File: src/rtl/uart_rx_pkg.sv
// Shared UART constants: clock/baud derivation and the 3-bit state encodings.
// Optional even-parity receive is enabled with the UART_RX_PARITY_EN macro.
package uart_rx_pkg;

  localparam int CPU_CLK           = 100_000_000;
  localparam int UART_BAUD_RATE    = 576_000;
  localparam int UART_CLKS_PER_BIT = (CPU_CLK + UART_BAUD_RATE / 2) / UART_BAUD_RATE;

  typedef logic [2:0] uart_state_t;

  localparam uart_state_t S_IDLE   = 3'd0;
  localparam uart_state_t S_START  = 3'd1;
  localparam uart_state_t S_DATA   = 3'd2;
  localparam uart_state_t S_PARITY = 3'd3;
  localparam uart_state_t S_STOP   = 3'd4;

endpackage

File: src/rtl/uart_rx_sync.sv
// Multi-flop synchronizer for the asynchronous serial line; resets to idle-high.
module uart_rx_sync #(
  parameter int SYNC_STAGES = 2
) (
  input  logic clk,
  input  logic rst,
  input  logic rx_serial,
  output logic rx_s
);

  logic [SYNC_STAGES-1:0] chain;

  always_ff @(posedge clk) begin
    if (rst) chain <= '1;
    else     chain <= {chain[SYNC_STAGES-2:0], rx_serial};
  end

  assign rx_s = chain[SYNC_STAGES-1];

endmodule

File: src/rtl/uart_rx.sv
// UART receiver (8N1, or 8E1 when UART_RX_PARITY_EN is defined): mid-bit sampling,
// LSB-first assembly, 1-entry valid/ready holding register, 1-cycle error pulses.
module uart_rx
  import uart_rx_pkg::*;
#(
  parameter int CLKS_PER_BIT = UART_CLKS_PER_BIT,
  parameter int SYNC_STAGES  = 2
) (
  input  logic       clk,
  input  logic       rst,
  input  logic       rx_serial,
  output logic       rd_valid,
  input  logic       rd_ready,
  output logic [7:0] byte_out,
  output logic       frame_err,
  output logic       overrun,
  output logic       parity_err,
  output logic       rx_busy
);

  localparam int CW = $clog2(CLKS_PER_BIT);
  localparam logic [CW-1:0] HALF = CW'((CLKS_PER_BIT - 1) / 2);
  localparam logic [CW-1:0] FULL = CW'(CLKS_PER_BIT - 1);
  localparam logic [CW-1:0] ONE  = CW'(1);

  uart_state_t   state, next_state;
  logic          rx_s, rx_d;
  logic [CW-1:0] clk_count;
  logic [2:0]    bit_idx;
  logic [7:0]    shift_r;
  logic          tick, stop_tick, fall, par_bad;

  uart_rx_sync #(.SYNC_STAGES(SYNC_STAGES)) u_sync (
    .clk       (clk),
    .rst       (rst),
    .rx_serial (rx_serial),
    .rx_s      (rx_s)
  );

  always_ff @(posedge clk) begin
    if (rst) state <= S_IDLE;
    else     state <= next_state;
  end

  always_comb begin
    next_state = state;
    case (state)
      S_IDLE:  if (fall) next_state = S_START;
      S_START: if (tick) next_state = rx_s ? S_IDLE : S_DATA;
      S_DATA:
        if (tick && bit_idx == 3'd7) begin
`ifdef UART_RX_PARITY_EN
          next_state = S_PARITY;
`else
          next_state = S_STOP;
`endif
        end
`ifdef UART_RX_PARITY_EN
      S_PARITY: if (tick) next_state = S_STOP;
`endif
      S_STOP:  if (tick) next_state = S_IDLE;
      default: next_state = S_IDLE;
    endcase
  end

  always_comb begin
    rx_busy   = (state != S_IDLE);
    fall      = rx_d & ~rx_s;
    tick      = rx_busy && (clk_count == '0);
    stop_tick = (state == S_STOP) && tick;
  end

  always_ff @(posedge clk) begin
    if (rst) begin
      rx_d      <= 1'b1;
      clk_count <= '0;
      bit_idx   <= '0;
      shift_r   <= '0;
      rd_valid  <= 1'b0;
      byte_out  <= '0;
      frame_err <= 1'b0;
      overrun   <= 1'b0;
    end else begin
      rx_d      <= rx_s;
      frame_err <= 1'b0;
      overrun   <= 1'b0;

      if (!rx_busy) begin
        if (fall) clk_count <= HALF;
      end else if (tick) begin
        clk_count <= FULL;
      end else begin
        clk_count <= clk_count - ONE;
      end

      if (state == S_START && tick) bit_idx <= '0;
      if (state == S_DATA && tick) begin
        shift_r <= {rx_s, shift_r[7:1]};
        bit_idx <= bit_idx + 3'd1;
      end

      if (rd_valid && rd_ready) rd_valid <= 1'b0;

      // A delivery may land in the same cycle the previous byte is being read.
      if (stop_tick && !par_bad) begin
        if (!rx_s) begin
          frame_err <= 1'b1;
        end else if (!rd_valid || rd_ready) begin
          byte_out <= shift_r;
          rd_valid <= 1'b1;
        end else begin
          overrun <= 1'b1;
        end
      end
    end
  end

`ifdef UART_RX_PARITY_EN
  always_ff @(posedge clk) begin
    if (rst) begin
      par_bad    <= 1'b0;
      parity_err <= 1'b0;
    end else begin
      parity_err <= stop_tick & par_bad;
      if (state == S_START)
        par_bad <= 1'b0;
      else if (state == S_PARITY && tick)
        par_bad <= ^{shift_r, rx_s};
    end
  end
`else
  assign par_bad    = 1'b0;
  assign parity_err = 1'b0;
`endif

endmodule

File: config.mk
export PLATFORM = ihp-sg13g2
export DESIGN_NAME = uart_rx
export DESIGN_NICKNAME = d
export VERILOG_FILES = /design/src/rtl/uart_rx_pkg.sv /design/src/rtl/uart_rx_sync.sv /design/src/rtl/uart_rx.sv
export SDC_FILE = /design/constraint.sdc
export NUM_CORES = 1
export LEC_CHECK = 0
export ABC_AREA = 1
export BUFFER_PORTS_ARGS = -buffer_cell sg13g2_buf_2
export CORE_ASPECT_RATIO = 1.2
export CORE_UTILIZATION = 40
export CTS_BUF_LIST = sg13g2_buf_2 sg13g2_buf_4 sg13g2_buf_8
export DETAILED_ROUTE_END_ITERATION = 16
export PLACE_DENSITY = 0.57
export SLEW_MARGIN = 20
export SYNTH_ARGS = -nofsm -noshare
export SYNTH_HDL_FRONTEND = slang
export SYNTH_SLANG_ARGS = --single-unit
export TNS_END_PERCENT = 5
File: constraint.sdc
create_clock -name clk -period 2.8 [get_ports clk]
set_clock_uncertainty 0.15 [all_clocks]
set_input_delay 0.56 -clock clk [delete_from_list [all_inputs] [get_ports clk]]
set_output_delay 0.56 -clock clk [all_outputs]
set_load 0.01 [all_outputs]
==> After elaboration in Yosys (flattened, before gate mapping) <==
Cells that the tools add are included.
{ "totals": {"ff_bits": 36, "out_inout_bits": 13} }
{ "op_classes": {"n_bitwise": 3, "n_eq_ne": 8, "muxes": 17, "n_reduce_logical": 17, "n_addsub": 2} }
{ "ops": {"columns": ["cell", "n"], "rows": [
  ["$mux W8", 3],
  ["$mux W3", 6],
  ["$pmux W3 S4", 1],
  ["$logic_not A8 Y1", 1],
  ["$ne A2 B2 Y1 const B", 4],
  ["$sub A8 B1 Y8 const B", 1],
  ["$eq A3 B3 Y1 const B", 2],
  ["$logic_and A1 B1 Y1", 6],
  ["$mux W1", 6],
  ["$reduce_and A4 Y1", 1],
  ["$reduce_bool A2 Y1", 2],
  ["$add A3 B1 Y3 const B", 1],
  ["$eq A3 B1 Y1 const B", 1],
  ["$eq A3 B2 Y1 const B", 1],
  ["$logic_not A3 Y1", 1],
  ["$reduce_and A3 Y1", 1],
  ["$reduce_bool A3 Y1", 1],
  ["$reduce_or A3 Y1", 1],
  ["$mux W2", 1],
  ["$not A1 Y1", 2],
  ["$reduce_or A2 Y1", 1],
  ["$and A1 B1 Y1", 1],
  ["$logic_not A1 Y1", 1],
  ["$logic_or A1 B1 Y1", 1]
]} }

==> Depth between registers and ports, before layout <==
{ "depth": {"depth_word": 5, "ltp_mapped": 9} }

==> By module <==
A second synthesis with hierarchy kept.
{ "hier_totals": {"cells_unflattened": 200, "area_unflattened_um2": 3138.8} }
{ "modules_own_cells": {"columns": ["module", "area_each_um2", "n_inst", "cells_each"], "rows": [
  ["uart_rx", 2986.4, 1, 192],
  ["uart_rx_sync", 152.4, 1, 8]
]} }

==> Worst setup path after synthesis <==
OpenSTA, ideal clock, no wires.
{ "synth_path": {"path_kind": "register -> register", "from": "register clk_count[0]", "to": "register byte_out[6]", "n_path_buf": 1, "arrival_ns": 1.075, "path_stages_with_launch": 10, "slack_ns": 1.456, "setup_time_ns": 0.119, "required_ns": 2.531, "synth_period_minus_slack_ns": 1.344, "cell_sequence": "dfrbpq_1 -> nor2_2 -> nand3_1 -> nor3_2 -> nand2_2 -> nor3_2 -> buf_8 -> nand3_1 -> nand2_1 -> nor2_1"} }
{ "synth_via": {"elab_chain_len": 4} }
{ "synth_lines": {"columns": ["element", "line_no", "text"], "rows": [
  ["start: declaration", "uart_rx.sv:28", "logic [CW-1:0] clk_count;"],
  ["start signal: assignment", "uart_rx.sv:93", "clk_count <= clk_count - ONE;"],
  ["$logic_not A8 Y1", "uart_rx.sv:69", "tick = rx_busy && (clk_count == '0);"],
  ["$logic_and A1 B1 Y1", "uart_rx.sv:69", null],
  ["$logic_and A1 B1 Y1", "uart_rx.sv:70", "stop_tick = (state == S_STOP) && tick;"],
  ["$reduce_and A3 Y1 (no line)", null, null],
  ["end signal: assignment", "uart_rx.sv:109", "byte_out <= shift_r;"],
  ["end: declaration", "uart_rx.sv:14", "output logic [7:0] byte_out,"]
]} }
No other way between the ends.
A chain may end at the register's enable or synchronous reset.

==> Worst setup path in the final report <==
{ "layout_path": {"from": "register state[0]", "to": "output rx_busy"} }
{ "layout_via": {"elab_chain_len": 1} }
{ "layout_lines": {"columns": ["element", "line_no", "text"], "rows": [
  ["start: declaration", "uart_rx.sv:26", "uart_state_t state, next_state;"],
  ["start signal: assignment", "uart_rx.sv:42", "else state <= next_state;"],
  ["$reduce_bool A3 Y1", "uart_rx.sv:67", "rx_busy = (state != S_IDLE);"],
  ["end: declaration", "uart_rx.sv:18", "output logic rx_busy"]
]} }
No other way between the ends.

==> metrics.md <==
| Metric | Value |
|---|---|
| Status | finished clean |
| Buffers added on ports | 15 |
| WL/cell | 18.2 um |
| Final core occ | 0.479 |
| Final setup viols | 0 |
| Simple-Gate Fraction of Synth Area | 0.197 |
| Clk sinks | 36 |
| Remaining DRCs | 0 |
| CTS Buffer Depth | 2 |
| Antenna cells | 0 |
| Global-route wire length before repair | 8140 um |
| Cells after Synth | 198 |
| Yosys top cell area share | 0.565 |
| Register area | 1760 um2 |
| Seq/Total Area, Yosys | 0.565 |
| Worst r2r src | clk_count[0] |
| Wirelength, routed | 4760 um |
| Rows | 25 |
| Compound-Gate Fraction of Synth Area | 0.141 |
| Average size of a mapped cell | 15.8 um2 |
| Antenna Nets Post-Route | 0 |
| Reg2Reg Setup Slack | 1.18 ns |
| Busiest metal layer after global routing | Metal2 |
| Metal2 GRT Util | 0.133 |
| Drt first pass iters | 4 |
| RSZ-0062 raised after global routing | false |
| Share of layout cells above drive strength 1 | 0.115 |
| Crit-path max FO | 6 |
| Post-DP HPWL | 3630 um |
| Metal4 Track Usage GR | 0 |
| Top_reg_cell synth | dfrbpq_1 |
| Max-fanout violation count | 0 |
| Netlist cell types | 25 |
| GRT Total Usage | 0.0481 |
| Endpoint type of the worst setup path | primary output |
| Leak | 254 nW |
| Fin. max-slew vios | 0 |
| CP Class | reg2out |
| Worst min path class | reg2reg |
| Root buf cell | buf_4 |
| Synth area leaders | dfrbpq_1 56%, a21oi_1 9.0%, inv_1 4.9%, nor2_1 4.6%, nand2_1 4.4% |
| Post-CTS Setup Inserts | 0 |
| Worst Reg2Reg Path Length in Cells | 9 |
| Slew margin rel. | 0.863 |
| Worst EP required | 2.09 ns |
| Post-synthesis xor/xnor area fraction | 0.00930 |
| Final Hold Violating Endpoints | 0 |
| Worst path arrival time | 1.09 ns |
| Core area | 7580 um2 |
| Commonest non-fill, non-tap cells in the layout | 36 x dfrbpq_1, 36 x tiehi, 32 x inv_1 |
| Routed vias | 1340 |
| VDD IR max | 0.00208 V |
| Slew @ Worst Pin | 0.344 ns |
| Worst hold start | u_sync.chain[0] |
| Max_cap viols | 0 |
| Main combinational cell family by area after synthesis | simple AND/OR/NAND/NOR gates |
| Grt Metal3 use | 0.0686 |
| Largest area contributor in the netlist | dfrbpq_1 |
| Synthesis Warnings | 1 |
| Vias in the first global route | 1410 |
| Flops & latches, synth | 36 |
| Reg2reg end | byte_out[1] |
| Power per Cell Area | 427 nW/um2 |
| Number of CTS-inserted buffers | 9 |
| Final Cycle Share | 0.642 |
| Area Overhead vs Synth | 16.3% |
| Clock Pin Slew Worst Setup and Hold Paths | 0.04 ns |
| Hold_buf cts | 0 |
| Chip Height | 132 um |
| Setup TNS | 0 ns |
| Initial DRC count | 54 |
| Pin count of the biggest net entering global routing | 9 |
| Fin crit period | 1.80 ns |
| Final nets | 264 |
| # IOs | 17 |
| Post-cts resize count | 0 |
| Chip width | 116 um |
| Worst hold stages | 1 |
| Startpoint Class | flip-flop |
| Fmax | 556 MHz |
| Initial antenna violation count | 0 |
| GR Overflow Total | 0 |
| Vias per inst | 5.11 |
| H-tree Lvls | 3 |
| Initial Util | 0.412 |
| WHS Endpoint | u_sync.chain[1] |
| Routability cong. | 0.454 |
| Footprint of the multi-input gates | 1090 um2 |
| Die area | 15200 um2 |
| Netlist Area Pre-Place | 3120 um2 |
| Tapcell count | 0 |
| FILL cells | 472 |
| Proportion of synthesized area in mux cells | 0 |
| CTS tree | built |
| Insertion delay to the later sink of the worst-skew pair | 0.22 ns |
==> through the flow <==
step	cells	area, um2	worst slack (ns)	hold WS [ns]	power [mW]
finish	262	3630	1.00	0.118	1.55
global route	262	3630	0.867	0.157	1.66
CTS	262	3630	0.965	0.121	1.57
detailed placement	249	3480	1.16	0.110	1.32
global placement	249	3480	1.19	0.107	1.32
floorplan	233	3380	1.46	0.103	1.22
==> area by class of cell <==
class / count / area share
inverters: 29 / 0.0440
repair buffers: 24 / 0.0555
tie cells: 37 / 0.0740
clock inverters: 4 / 0.00600
multi-input cells: 123 / 0.299
clock buffers: 9 / 0.0360
flip-flops and latches: 36 / 0.486
==> routing by layer <==
metal | vias to the layer above | wire (um)
Metal2 | 563 | 2760
Metal5 | - | 0
Metal3 | 14 | 1960
Metal1 | 763 | -
Metal4 | 0 | 52
==> logic make-up after synthesis <==
| group | count (synthesis) |
|---|---|
| AND/OR/NAND/NOR | 73 |
| AO/OA/AOI/OAI | 48 |
| buffers and inverters | 37 |
| flip-flops | 36 |
| XOR/XNOR | 2 |
| other | 2 |
==> worst max-delay path by stage <==
| stage | slack [ns] | end | depth (start not counted) | startpoint |
|---|---|---|---|---|
| finish | 1.00 | rx_busy | 3 | state[0] |
| global route | 0.87 | rx_busy | 3 | state[0] |
| CTS | 0.97 | rx_busy | 3 | state[0] |
| detailed placement | 1.16 | shift_r[3] | 6 | rst |
| global placement | 1.19 | shift_r[4] | 6 | rst |
| floorplan | 1.46 | byte_out[6] | 9 | clk_count[0] |
==> cells in the mapped netlist, types with 2 or more instances <==
library cell and count:
buf_8 2, nand2_1 19, nor3_2 2, nor3_1 10, nor2_1 20, nand3_1 11
xor2_1 2, a21oi_1 31, dfrbpq_1 36, nor2_2 2, inv_1 28, a22oi_1 3
buf_1 4, o21ai_1 14, nand2b_1 4
==> critical path, cell delays in order (launching register included) <==
cell      delay, ns
dfrbpq_1       0.21
nor3_1         0.31
inv_1          0.21
buf_2          0.13
==> where the power goes <==
group          internal (mW)  total, mW  switching, mW
Sequential             0.854      0.900         0.0454
Combinational          0.143      0.408          0.265
Clock                  0.122      0.244          0.121
Total                   1.12       1.55          0.432
==> state kept, by name, indices dropped and copies added (netlist names) <==
| signal | cells |
|---|---|
| rx_d | 1 |
| shift_r | 8 |
| u_sync.chain | 2 |
| rd_valid | 1 |
| bit_idx | 3 |
| byte_out | 8 |
| clk_count | 8 |
| state | 3 |
| frame_err | 1 |
| overrun | 1 |
Note: power is estimated with default switching activity, not from simulation.
